`src/rtl/ofdm_cp_frame_sequencer.sv`:
```
// Frame sequencer for the CP adder: preamble, then CP + body per symbol,
// merged into one Avalon-ST stream with channel tags and SOP/EOP.
module ofdm_cp_frame_sequencer #(
   parameter int DATA_W         = 22,
   parameter int FFT_LEN        = 64,
   parameter int CP_LEN         = 16,
   parameter int PRE_LEN        = 32,
   parameter int SYMS_PER_FRAME = 8
) (
   input  logic              clk_clk,
   input  logic              reset_reset,
   input  logic              enable,
   input  logic [DATA_W-1:0] pre_data,
   input  logic              pre_valid,
   output logic              pre_ready,
   input  logic [DATA_W-1:0] cp_data,
   input  logic              cp_valid,
   output logic              cp_ready,
   input  logic [DATA_W-1:0] sym_data,
   input  logic              sym_valid,
   output logic              sym_ready,
   input  logic              sym_startofpacket,
   output logic [DATA_W-1:0] out_data,
   output logic              out_valid,
   input  logic              out_ready,
   output logic              out_startofpacket,
   output logic              out_endofpacket,
   output logic [1:0]        out_channel,
   output logic              busy,
   output logic [15:0]       frame_count,
   output logic              align_err
);

   localparam int CW = 13;

   typedef enum logic [1:0] {IDLE, PRE, CP, SYM} state_t;

   state_t            state, state_nxt;
   logic [CW-1:0]     cnt;
   logic [7:0]        sym_idx;
   logic              load_ok;
   logic              sel_valid;
   logic [DATA_W-1:0] sel_data;
   logic [1:0]        sel_ch;
   logic              sel_sop, sel_eop;
   logic              seg_last, sym_last, first, acc;
   logic              frame_done;

   assign load_ok = !out_valid || out_ready;
   assign busy    = (state != IDLE);

   always_comb begin
      state_nxt  = state;
      sel_valid  = 1'b0;
      sel_data   = '0;
      sel_ch     = 2'd0;
      seg_last   = 1'b0;
      pre_ready  = 1'b0;
      cp_ready   = 1'b0;
      sym_ready  = 1'b0;
      first      = (cnt == '0);
      sym_last   = (sym_idx == 8'(SYMS_PER_FRAME - 1));
      unique case (state)
         IDLE: if (enable) state_nxt = PRE;
         PRE: begin
            sel_valid = pre_valid;
            sel_data  = pre_data;
            sel_ch    = 2'd2;
            pre_ready = load_ok;
            seg_last  = (cnt == CW'(PRE_LEN - 1));
         end
         CP: begin
            sel_valid = cp_valid;
            sel_data  = cp_data;
            sel_ch    = 2'd1;
            cp_ready  = load_ok;
            seg_last  = (cnt == CW'(CP_LEN - 1));
         end
         SYM: begin
            sel_valid = sym_valid;
            sel_data  = sym_data;
            sel_ch    = 2'd0;
            sym_ready = load_ok;
            seg_last  = (cnt == CW'(FFT_LEN - 1));
         end
         default: ;
      endcase
      acc        = sel_valid && load_ok;
      sel_sop    = first && (state == PRE || state == CP);
      sel_eop    = seg_last && (state == PRE || state == SYM);
      frame_done = acc && seg_last && sym_last && (state == SYM);
      // Segment switch happens on the last accept so the next source
      // is ready the very next cycle (no boundary bubbles).
      if (acc && seg_last) begin
         unique case (state)
            PRE:     state_nxt = CP;
            CP:      state_nxt = SYM;
            SYM:     state_nxt = !sym_last ? CP : (enable ? PRE : IDLE);
            default: ;
         endcase
      end
   end

   always_ff @(posedge clk_clk or posedge reset_reset) begin
      if (reset_reset) begin
         state       <= IDLE;
         cnt         <= '0;
         sym_idx     <= '0;
         frame_count <= '0;
         align_err   <= 1'b0;
      end else begin
         state <= state_nxt;
         if (acc) cnt <= seg_last ? '0 : cnt + CW'(1);
         if (acc && seg_last && state == SYM)
            sym_idx <= sym_last ? 8'd0 : sym_idx + 8'd1;
         if (frame_done) frame_count <= frame_count + 16'd1;
         if (acc && state == SYM && sym_startofpacket != first)
            align_err <= 1'b1;
      end
   end

   always_ff @(posedge clk_clk or posedge reset_reset) begin
      if (reset_reset) begin
         out_valid         <= 1'b0;
         out_data          <= '0;
         out_channel       <= 2'd0;
         out_startofpacket <= 1'b0;
         out_endofpacket   <= 1'b0;
      end else if (acc) begin
         out_valid         <= 1'b1;
         out_data          <= sel_data;
         out_channel       <= sel_ch;
         out_startofpacket <= sel_sop;
         out_endofpacket   <= sel_eop;
      end else if (out_ready) begin
         out_valid <= 1'b0;
      end
   end

endmodule
```
`config.mk`:
```
export PLATFORM = asap7
export DESIGN_NAME = ofdm_cp_frame_sequencer
export DESIGN_NICKNAME = d
export VERILOG_FILES = /design/src/rtl/ofdm_cp_frame_sequencer.sv
export SDC_FILE = /design/constraint.sdc
export NUM_CORES = 1
export LEC_CHECK = 0
export BUFFER_PORTS_ARGS = -buffer_cell BUFx4_ASAP7_75t_R
export CORE_UTILIZATION = 57
export CORNER = WC
export CTS_BUF_LIST = BUFx16f_ASAP7_75t_R
export DETAILED_ROUTE_END_ITERATION = 10
export PLACE_DENSITY = 0.87
export SETUP_SLACK_MARGIN = 15.0
export SYNTH_ARGS = -nofsm -noshare
export SYNTH_HDL_FRONTEND = slang
export SYNTH_SLANG_ARGS = --single-unit
export TNS_END_PERCENT = 5
```
`constraint.sdc`:
```
# times in ps, capacitances in fF
create_clock -name clk_clk -period 1300 [get_ports clk_clk]
set_clock_uncertainty 15 [all_clocks]
set_input_delay 195 -clock clk_clk [delete_from_list [all_inputs] [get_ports clk_clk]]
set_output_delay 195 -clock clk_clk [all_outputs]
set_load 0.5 [all_outputs]
```
==> results of run 1 <==
-- worst min-delay path: stages, from the launching register on --
cell,delay [ps]
DFFASRHQNx1,75
INVx1,16
AO21x1,28
-- layer usage --
metal | GRT usage | routed length (um) | up-vias
M3 | 0.222 | 595 | 346
M5 | 0.0416 | 64 | 0
M6 | 0 | 0 | 0
M4 | 0.0310 | 156 | 76
M2 | 0.234 | 377 | 2165
M7 | 0 | 0 | -
M1 | - | - | 1500
-- placed cells by master, fill, tap and decap left out, drive strengths merged --
master	instances
AND2	30
AND3	6
AND4	6
AO21	26
AO221	22
AO32	1
AOI21	1
BUF	135
DFFASRHQN	67
INV	59
NAND2	6
NOR2	8
NOR3	1
OA21	25
OA211	2
OAI21	11
OR2	5
OR3	17
OR4	14
OR5	5
TIEHI	67
XNOR2	17
XOR2	12
-- worst paths after layout --
kind,cells after the start,endpoint,startpoint
min in group asynchronous,2,out_data[4]$_DFFE_PP0P_,reset_reset
min,2,align_err$_DFFE_PP0P_,align_err$_DFFE_PP0P_
max reg2reg,7,sym_idx[6]$_DFFE_PP0P_,state[0]$_DFF_PP0_
max,7,sym_idx[6]$_DFFE_PP0P_,state[0]$_DFF_PP0_
max in group asynchronous,3,cnt[9]$_DFFE_PP0P_,reset_reset
min reg2reg,2,align_err$_DFFE_PP0P_,align_err$_DFFE_PP0P_
-- sequential cells by signal, indices dropped and copies added (netlist names) --
signal	cells
out_endofpacket	1
cnt	13
out_valid	1
out_startofpacket	1
out_channel	2
align_err	1
frame_count	16
state	2
out_data	22
sym_idx	8
-- report_power, final --
part,internal (mW),switching [mW]
Combinational,0.0202,0.0115
Sequential,0.0494,0.00645
Clock,0.0384,0.0211
-- synthesized netlist by cell type --
library cell  count
AND2x2           30
AND3x1            6
AND4x1            6
AO21x1           26
AO221x1          22
AO32x1            1
AOI21x1           1
BUFx12f           1
BUFx2            17
BUFx6f            2
DFFASRHQNx1      67
INVx1            52
NAND2x1           6
NOR2x1            8
NOR3x1            1
OA211x2           2
OA21x2           25
OAI21x1          11
OR2x2             4
OR2x6             1
OR3x1            17
OR4x1            13
OR4x2             1
OR5x1             5
TIEHIx1           1
XNOR2x1           6
XNOR2x2          11
XOR2x2           12
-- stage by stage --
stage | instances | setup WS, ps | instance area [um^2] | power, mW
3_3_place_gp | 597 | 440 | 69.1 | 0.0881
3_5_place_dp | 597 | 423 | 69.1 | 0.0886
4_1_cts | 613 | 420 | 72.4 | 0.148
6_report | 613 | 412 | 72.4 | 0.148
2_1_floorplan | 421 | 691 | 56.1 | 0.0771
5_1_grt | 613 | 387 | 72.4 | 0.152
-- final cells by class --
type / instances / area [um^2]
Multi-Input combinational cell: 215 / 23.7
Clock inverter: 7 / 0.467
Fill cell: 403 / 18.4
Sequential cell: 67 / 25.4
Inverter: 52 / 2.30
Tap cell: 70 / 2.04
Timing Repair Buffer: 126 / 12.7
Tie cell: 67 / 2.93
Clock buffer: 9 / 2.89
-- cell families (layout without fill, tap and decap cells) --
family	count (synthesis)	count (layout)	share of synthesized area
flip-flops	67	67	0.477
AO/OA/AOI/OAI	88	88	0.184
AND/OR/NAND/NOR	98	98	0.173
buffers and inverters	72	194	0.0764
XOR/XNOR	29	29	0.0890
other	1	67	0.000822
==> results.json, run 1 <==
{
  "status": "complete, no violations",
  "holdBufCountCts": 0,
  "htreeDepth": 3,
  "hp-class": "flip-flop to flip-flop",
  "cp-start-kind": "flip-flop",
  "post-dp-hpwl_um": 890,
  "critPathRequiredTime_ps": 1320,
  "cts_buffers": 9,
  "syn-cell-area_um2": 53.2,
  "period_minus_slack_ps": 888,
  "hold_violations": 0,
  "cts_root_buffer": "BUFx16f",
  "grt-ovfl-total": 0,
  "yosys.area.top_type": "DFFASRHQNx1",
  "cts_post_setup_buffers_inserted": 0,
  "worst-path-buf-inv": 2,
  "cpPeakStageDelay_ps": 132,
  "clock.fmax_mhz": 1130,
  "yosys_register_bits": 67,
  "port_buffers": 121,
  "rows": 35,
  "critPathTopFamily": "simple AND/OR/NAND/NOR gates",
  "crit_chain": "INVx1, OA211x2, OR3x1, BUFx2, OR3x1, OR5x1, XOR2x2",
  "dr.pass1.iters": 4,
  "ys_types": 28,
  "critPathMaxFanout": 28,
  "ys_warn_count": 1,
  "clk_pin_slew_worst_paths_ps": 15,
  "crit_slowest_cell": "DFFASRHQNx1",
  "peakVddDrop_mv": 1.01,
  "drt_iter0_drc": 131,
  "cp.arrival_ps": 908,
  "cts_tree": "done",
  "dieHeight_um": 11.7,
  "crit_type": "flip-flop to flip-flop",
  "die_area_um2": 136,
  "cts.path.max_buffers": 2,
  "leakage_nw": 818,
  "grt_max_degree": 38,
  "rsz0062_at_grt": "false",
  "drcViolationCount": 0,
  "grt_usage": 0.108,
  "syn_area_per_cell_um2": 0.150,
  "synth_top_area_share": 0.477,
  "io_pins": 122,
  "hold_ws_ps": 83.9,
  "initial_core_util": 0.586,
  "setup_tns_ps": 0,
  "die_x_um": 11.7,
  "crit_top_cell": "OR3x1",
  "power.density_nw_per_um2": 2040,
  "fin_nets": 612,
  "yosysSeqAreaShare": 0.477,
  "r2r_slack_ps": 412,
  "cts_resized": 0,
  "crit_path_end_kind": "flip-flop",
  "via_per_inst": 6.67,
  "synthTopCellsByArea": "DFFASRHQNx1 48%, AO221x1 6.0%, AND2x2 4.9%, OA21x2 4.8%, AO21x1 4.3%",
  "antenna_left": 0,
  "setup_violations": 0,
  "fin_crit_sh": 0.683,
  "post-route-util": 0.798,
  "globalplace.congestion": 0.534,
  "grt_pass1_vias": 3876,
  "netlist_instances": 355,
  "drt_wl_total_um": 1200,
  "grt_pass1_wl_um": 1880,
  "n_antenna_cell": 0,
  "routedWlPerCell_um": 1.95,
  "syn_to_final_growth_pct": 36.1,
  "cap_violations": 0,
  "drive_gt1_frac": 0.420,
  "clk_latency_ps": 65,
  "final_max_slew_viol_count": 0,
  "tightest_slew_ps": 266,
  "clock_sinks": 67,
  "vias": 4087,
  "relSlewSlack": 0.170,
  "core_um2": 90.8
}
(Power assumes the default switching activity.)
==> inputs of run 2 (changes only) <==
--- a/config.mk
+++ b/config.mk
@@ -6,11 +6,11 @@
 export NUM_CORES = 1
 export LEC_CHECK = 0
 export BUFFER_PORTS_ARGS = -buffer_cell BUFx4_ASAP7_75t_R
-export CORE_UTILIZATION = 57
+export CORE_UTILIZATION = 48
 export CORNER = WC
 export CTS_BUF_LIST = BUFx16f_ASAP7_75t_R
 export DETAILED_ROUTE_END_ITERATION = 10
-export PLACE_DENSITY = 0.87
+export PLACE_DENSITY = 0.78
 export SETUP_SLACK_MARGIN = 15.0
 export SYNTH_ARGS = -nofsm -noshare
 export SYNTH_HDL_FRONTEND = slang
==> constraint.sdc (replaced) <==
# times in ps, capacitances in fF
create_clock -name clk_clk -period 780 [get_ports clk_clk]
set_clock_uncertainty 15 [all_clocks]
set_input_delay 117 -clock clk_clk [delete_from_list [all_inputs] [get_ports clk_clk]]
set_output_delay 117 -clock clk_clk [all_outputs]
set_load 0.5 [all_outputs]
==> results.json, run 2 (synthesis results as in run 1) <==
{
  "initial_core_util": 0.495,
  "die_x_um": 12.5,
  "rows": 38,
  "cts.path.max_buffers": 2,
  "layout_commonest_cell": "BUFx4",
  "crit_type": "flip-flop to flip-flop",
  "leakage_nw": 825,
  "cpPeakStageDelay_ps": 136,
  "critPathTopFamily": "simple AND/OR/NAND/NOR gates",
  "critPathRequiredTime_ps": 797,
  "rsz0062_at_grt": "false",
  "clk_latency_ps": 66,
  "grt_pass1_wl_um": 1810,
  "fin_crit_sh": 0.831,
  "core_um2": 107,
  "status": "complete, no violations",
  "setup_tns_ps": 0,
  "crit_slowest_cell": "DFFASRHQNx1",
  "r2r_slack_ps": 132,
  "antenna_left": 0,
  "fin_ws_ps": 132,
  "cts_resized": 0,
  "design_area_um2": 73.1,
  "fin_nets": 614,
  "period_minus_slack_ps": 648,
  "relSlewSlack": 0.343,
  "via_per_inst": 6.52,
  "drcViolationCount": 0,
  "hold_violations": 0,
  "post-dp-hpwl_um": 878,
  "setup_violations": 0,
  "drt_wl_total_um": 1170,
  "dieHeight_um": 12.5,
  "drt_iter0_drc": 118,
  "power.density_nw_per_um2": 3430,
  "vias": 4052,
  "tightest_slew_ps": 210,
  "grt_usage": 0.0918,
  "grt_pass1_vias": 3852,
  "place_area_um2": 69.4,
  "cts_root_buffer": "BUFx16f",
  "drive_gt1_frac": 0.424,
  "largest_reg_flops": 22,
  "peakVddDrop_mv": 2.18,
  "htreeDepth": 3,
  "critPathMaxFanout": 26,
  "cp-start-kind": "flip-flop",
  "clk_pin_slew_worst_paths_ps": 15,
  "n_antenna_cell": 0,
  "hp-class": "flip-flop to flip-flop",
  "cp.arrival_ps": 665,
  "cts_post_setup_buffers_inserted": 0,
  "clock.fmax_mhz": 1540,
  "worst-path-buf-inv": 2,
  "routedWlPerCell_um": 1.88,
  "nFillCells": 548,
  "globalplace.congestion": 0.571,
  "mostFrequentLayoutCells": "121 x BUFx4, 67 x DFFASRHQNx1, 67 x TIEHIx1",
  "reg_top3": "out_data (22), frame_count (16), cnt (13)",
  "cap_violations": 0,
  "cts_tree": "done",
  "holdBufCountCts": 0,
  "io_pins": 122,
  "grt-ovfl-total": 0,
  "port_buffers": 121,
  "cts_buffers": 9,
  "dp_slack_ps": 134,
  "largest_register": "out_data",
  "final_max_slew_viol_count": 0,
  "post-route-util": 0.680,
  "crit_path_end_kind": "flip-flop",
  "syn_to_final_growth_pct": 37.4,
  "dr.pass1.iters": 4,
  "die_area_um2": 157,
  "grt_max_degree": 46,
  "clock_sinks": 67,
  "crit_chain": "INVx1, BUFx2, AND3x1, OAI21x1, OR3x1, OR5x1, XOR2x2"
}
[run 2: path summary, 6_finish.rpt]
kind                                             from                           to  cells past startpoint
worst max-delay path               state[0]$_DFF_PP0_       sym_idx[6]$_DFFE_PP0P_                      7
worst min register to register  align_err$_DFFE_PP0P_        align_err$_DFFE_PP0P_                      2
worst min-delay path            align_err$_DFFE_PP0P_        align_err$_DFFE_PP0P_                      2
worst max register to register     state[0]$_DFF_PP0_       sym_idx[6]$_DFFE_PP0P_                      7
max in group asynchronous                 reset_reset  frame_count[14]$_DFFE_PP0P_                      3
min in group asynchronous                 reset_reset      out_data[5]$_DFFE_PP0P_                      2
[run 2: tightest hold or removal path, cell delays in order (launching register included)]
cell	delay, ps
DFFASRHQNx1	76
INVx1	16
AO21x1	28
[run 2: per-layer routing]
layer,routed length (um),global-route usage
M4,158,0.0318
M3,544,0.178
M5,54,0.0363
M6,0,0
M7,0,0
M2,410,0.208
[run 2: final cells by class]
type	instances	area (um^2)	area share
Timing Repair Buffer	128	12.9	0.176
Clock inverter	7	0.831	0.0114
Sequential cell	67	25.4	0.347
Clock buffer	9	2.89	0.0395
Multi-Input combinational cell	215	23.7	0.324
Tie cell	67	2.93	0.0401
Inverter	52	2.30	0.0315
Tap cell	76	2.22	0.0303
[run 2: where the power goes]
group          leakage (nW)  internal, mW  total, mW  switching (mW)
Clock                  73.7        0.0655      0.104          0.0385
Combinational           583        0.0336     0.0530          0.0188
Sequential              168        0.0823     0.0935          0.0110
Total                   825         0.181      0.251          0.0684
[run 2: stage by stage]
| stage | hold WS [ps] | total power [mW] | instances |
|---|---|---|---|
| after CTS | 84.5 | 0.252 | 621 |
| after global routing | 87.2 | 0.258 | 621 |
| after global placement | 83.4 | 0.147 | 605 |
| after detailed placement | 84.2 | 0.147 | 605 |
| final | 84.0 | 0.251 | 621 |
| after floorplan | 81.9 | 0.128 | 421 |
==> inputs of run 3 (changes only) <==
==> constraint.sdc (replaced) <==
# times in ps, capacitances in fF
create_clock -name clk_clk -period 530 [get_ports clk_clk]
set_clock_uncertainty 15 [all_clocks]
set_input_delay 79.5 -clock clk_clk [delete_from_list [all_inputs] [get_ports clk_clk]]
set_output_delay 79.5 -clock clk_clk [all_outputs]
set_load 0.5 [all_outputs]
==> results.json, run 3 (synthesis results as in run 1) <==
{
  "setup_tns_ps": -3.75,
  "switching_share": 0.260,
  "post-route-util": 0.701,
  "antenna_left": 0,
  "die_area_um2": 157,
  "holdBufCountCts": 0,
  "leakage_nw": 879,
  "clk_pin_slew_worst_paths_ps": 14,
  "dpl.cell_count": 632,
  "io_pins": 122,
  "cts_root_buffer": "BUFx16f",
  "drcViolationCount": 0,
  "clock_sinks": 67,
  "drt_iter0_drc": 135,
  "vias": 4222,
  "fin_ws_ps": -2.90,
  "violations": "setup timing",
  "grt_pass1_wl_um": 1950,
  "routed-wl-m3_um": 569,
  "grt_pass1_vias": 4071,
  "hp-class": "primary input to flip-flop",
  "cts.path.max_buffers": 2,
  "grt_max_degree": 43,
  "critPathMaxFanout": 12,
  "rows": 38,
  "power.density_nw_per_um2": 4820,
  "status": "finished, violations left",
  "grt_usage": 0.0985,
  "critPathRequiredTime_ps": 545,
  "place_area_um2": 71.5,
  "wl_m4_um": 191,
  "hold_violations": 0,
  "p_total_mw": 0.363,
  "port_buffers": 121,
  "post-dp-hpwl_um": 917,
  "fin_nets": 646,
  "grt-ovfl-total": 0,
  "die_x_um": 12.5,
  "seqPwrFrac": 0.367,
  "layout_commonest_cell": "BUFx4",
  "dr.pass1.iters": 4,
  "cts_tree": "done",
  "dr.max_layer_used": "M5",
  "syn_to_final_growth_pct": 41.5,
  "crit_slowest_cell": "DFFASRHQNx1",
  "cts_buffers": 9,
  "clk_latency_ps": 64,
  "crit_top_cell": "BUFx3",
  "dieHeight_um": 12.5,
  "crit_path_end_kind": "flip-flop",
  "fin_crit_sh": 1.01,
  "final_max_slew_viol_count": 0,
  "core_um2": 107,
  "drt-m2-wl_um": 424,
  "initial_core_util": 0.495,
  "setup_violations": 3,
  "largest_register": "out_data",
  "routedWlPerCell_um": 1.90,
  "clkPwrFrac": 0.392,
  "rsz0062_at_grt": "true",
  "drt_wl_total_um": 1240,
  "cp-start-kind": "flip-flop",
  "design_area_um2": 75.3,
  "relSlewSlack": 0.405,
  "mostFrequentLayoutCells": "121 x BUFx4, 67 x DFFASRHQNx1, 67 x TIEHIx1",
  "intPower_mw": 0.268,
  "globalplace.congestion": 0.574,
  "p_comb_frac": 0.241,
  "htreeDepth": 3,
  "clock.fmax_mhz": 1880,
  "crit_chain": "BUFx3, NAND2x1, OA211x2, OR3x2, BUFx3, OR3x1, OR2x2, XOR2x2",
  "largest_reg_flops": 22,
  "peakVddDrop_mv": 3.02,
  "cap_violations": 0,
  "cpPeakStageDelay_ps": 96,
  "reg_top3": "out_data (22), frame_count (16), cnt (13)",
  "n_antenna_cell": 0,
  "final_cells": 652,
  "crit_type": "flip-flop to flip-flop",
  "period_minus_slack_ps": 533,
  "drive_gt1_frac": 0.457,
  "via_per_inst": 6.48,
  "cp.arrival_ps": 548,
  "tightest_slew_ps": 190,
  "power_switching_mw": 0.0945
}
run 3: cell types whose count changed in the layout (fill, tap and decap cells not counted), sizes merged:
cell / change
BUF: +31
CKINVDC: -1
OR4: +1
run 3: through the flow:
step,hold WS (ps),setup slack [ps]
2_1_floorplan,81.9,-56.0
3_3_place_gp,84.0,-4.83
3_5_place_dp,85.1,-12.9
4_1_cts,52.1,-0.682
5_1_grt,51.8,-15.6
6_report,53.1,-2.90
run 3: power by group through the flow:
stage / Combinational (mW) / Sequential (mW) / Clock (mW)
3_3_place_gp: 0.0858 / 0.134 / 0
2_1_floorplan: 0.0515 / 0.137 / 0
4_1_cts: 0.0876 / 0.133 / 0.143
5_1_grt: 0.0919 / 0.135 / 0.148
3_5_place_dp: 0.0866 / 0.135 / 0
6_report: 0.0875 / 0.133 / 0.142
run 3: what timing repair did:
| action | CTS | global route |
|---|---|---|
| gates cloned | 1 | 0 |
| setup buffers | 2 | 2 |
| gates resized for setup | 6 | 3 |
| endpoints found under the setup margin | 29 | 52 |
| pin swaps | 16 | 6 |
run 3: final timing paths:
path	from	to	slack, ps	cells after the start
worst min register to register	align_err$_DFFE_PP0P_	align_err$_DFFE_PP0P_	85	2
min in group asynchronous	reset_reset	out_data[4]$_DFFE_PP0P_	59	2
worst max register to register	state[1]$_DFF_PP0_	cnt[7]$_DFFE_PP0P_	-3	8
worst max-delay path	state[1]$_DFF_PP0_	cnt[7]$_DFFE_PP0P_	-3	8
max in group asynchronous	reset_reset	out_data[12]$_DFFE_PP0P_	310	3
worst min-delay path	cp_valid	out_channel[0]$_DFFE_PP0P_	53	2
run 3: layer usage:
metal / vias to the layer above / track usage
M1: 1571 / -
M2: 2275 / 0.225
M3: 315 / 0.196
M4: 61 / 0.0302
M5: 0 / 0.0345
M6: 0 / 0
M7: - / 0
run 3: critical path: cells and delay by family (launching register included):
family | cells | cell delay, ps
and+or+nand+nor | 4 | 185
buffers and inverters | 2 | 96
DFF | 1 | 96
AOI/OAI and AO/OA | 1 | 55
xor gates and xnor gates | 1 | 49
run 3: layout make-up:
cell class                      instances  area (um^2)
Multi-Input combinational cell        216         23.9
Tie cell                               67         2.93
Sequential cell                        67         25.4
Clock buffer                            9         2.89
Inverter                               52         2.32
Tap cell                               76         2.22
Clock inverter                          6        0.335
Fill cell                             540         32.2
Timing Repair Buffer                  159         15.3
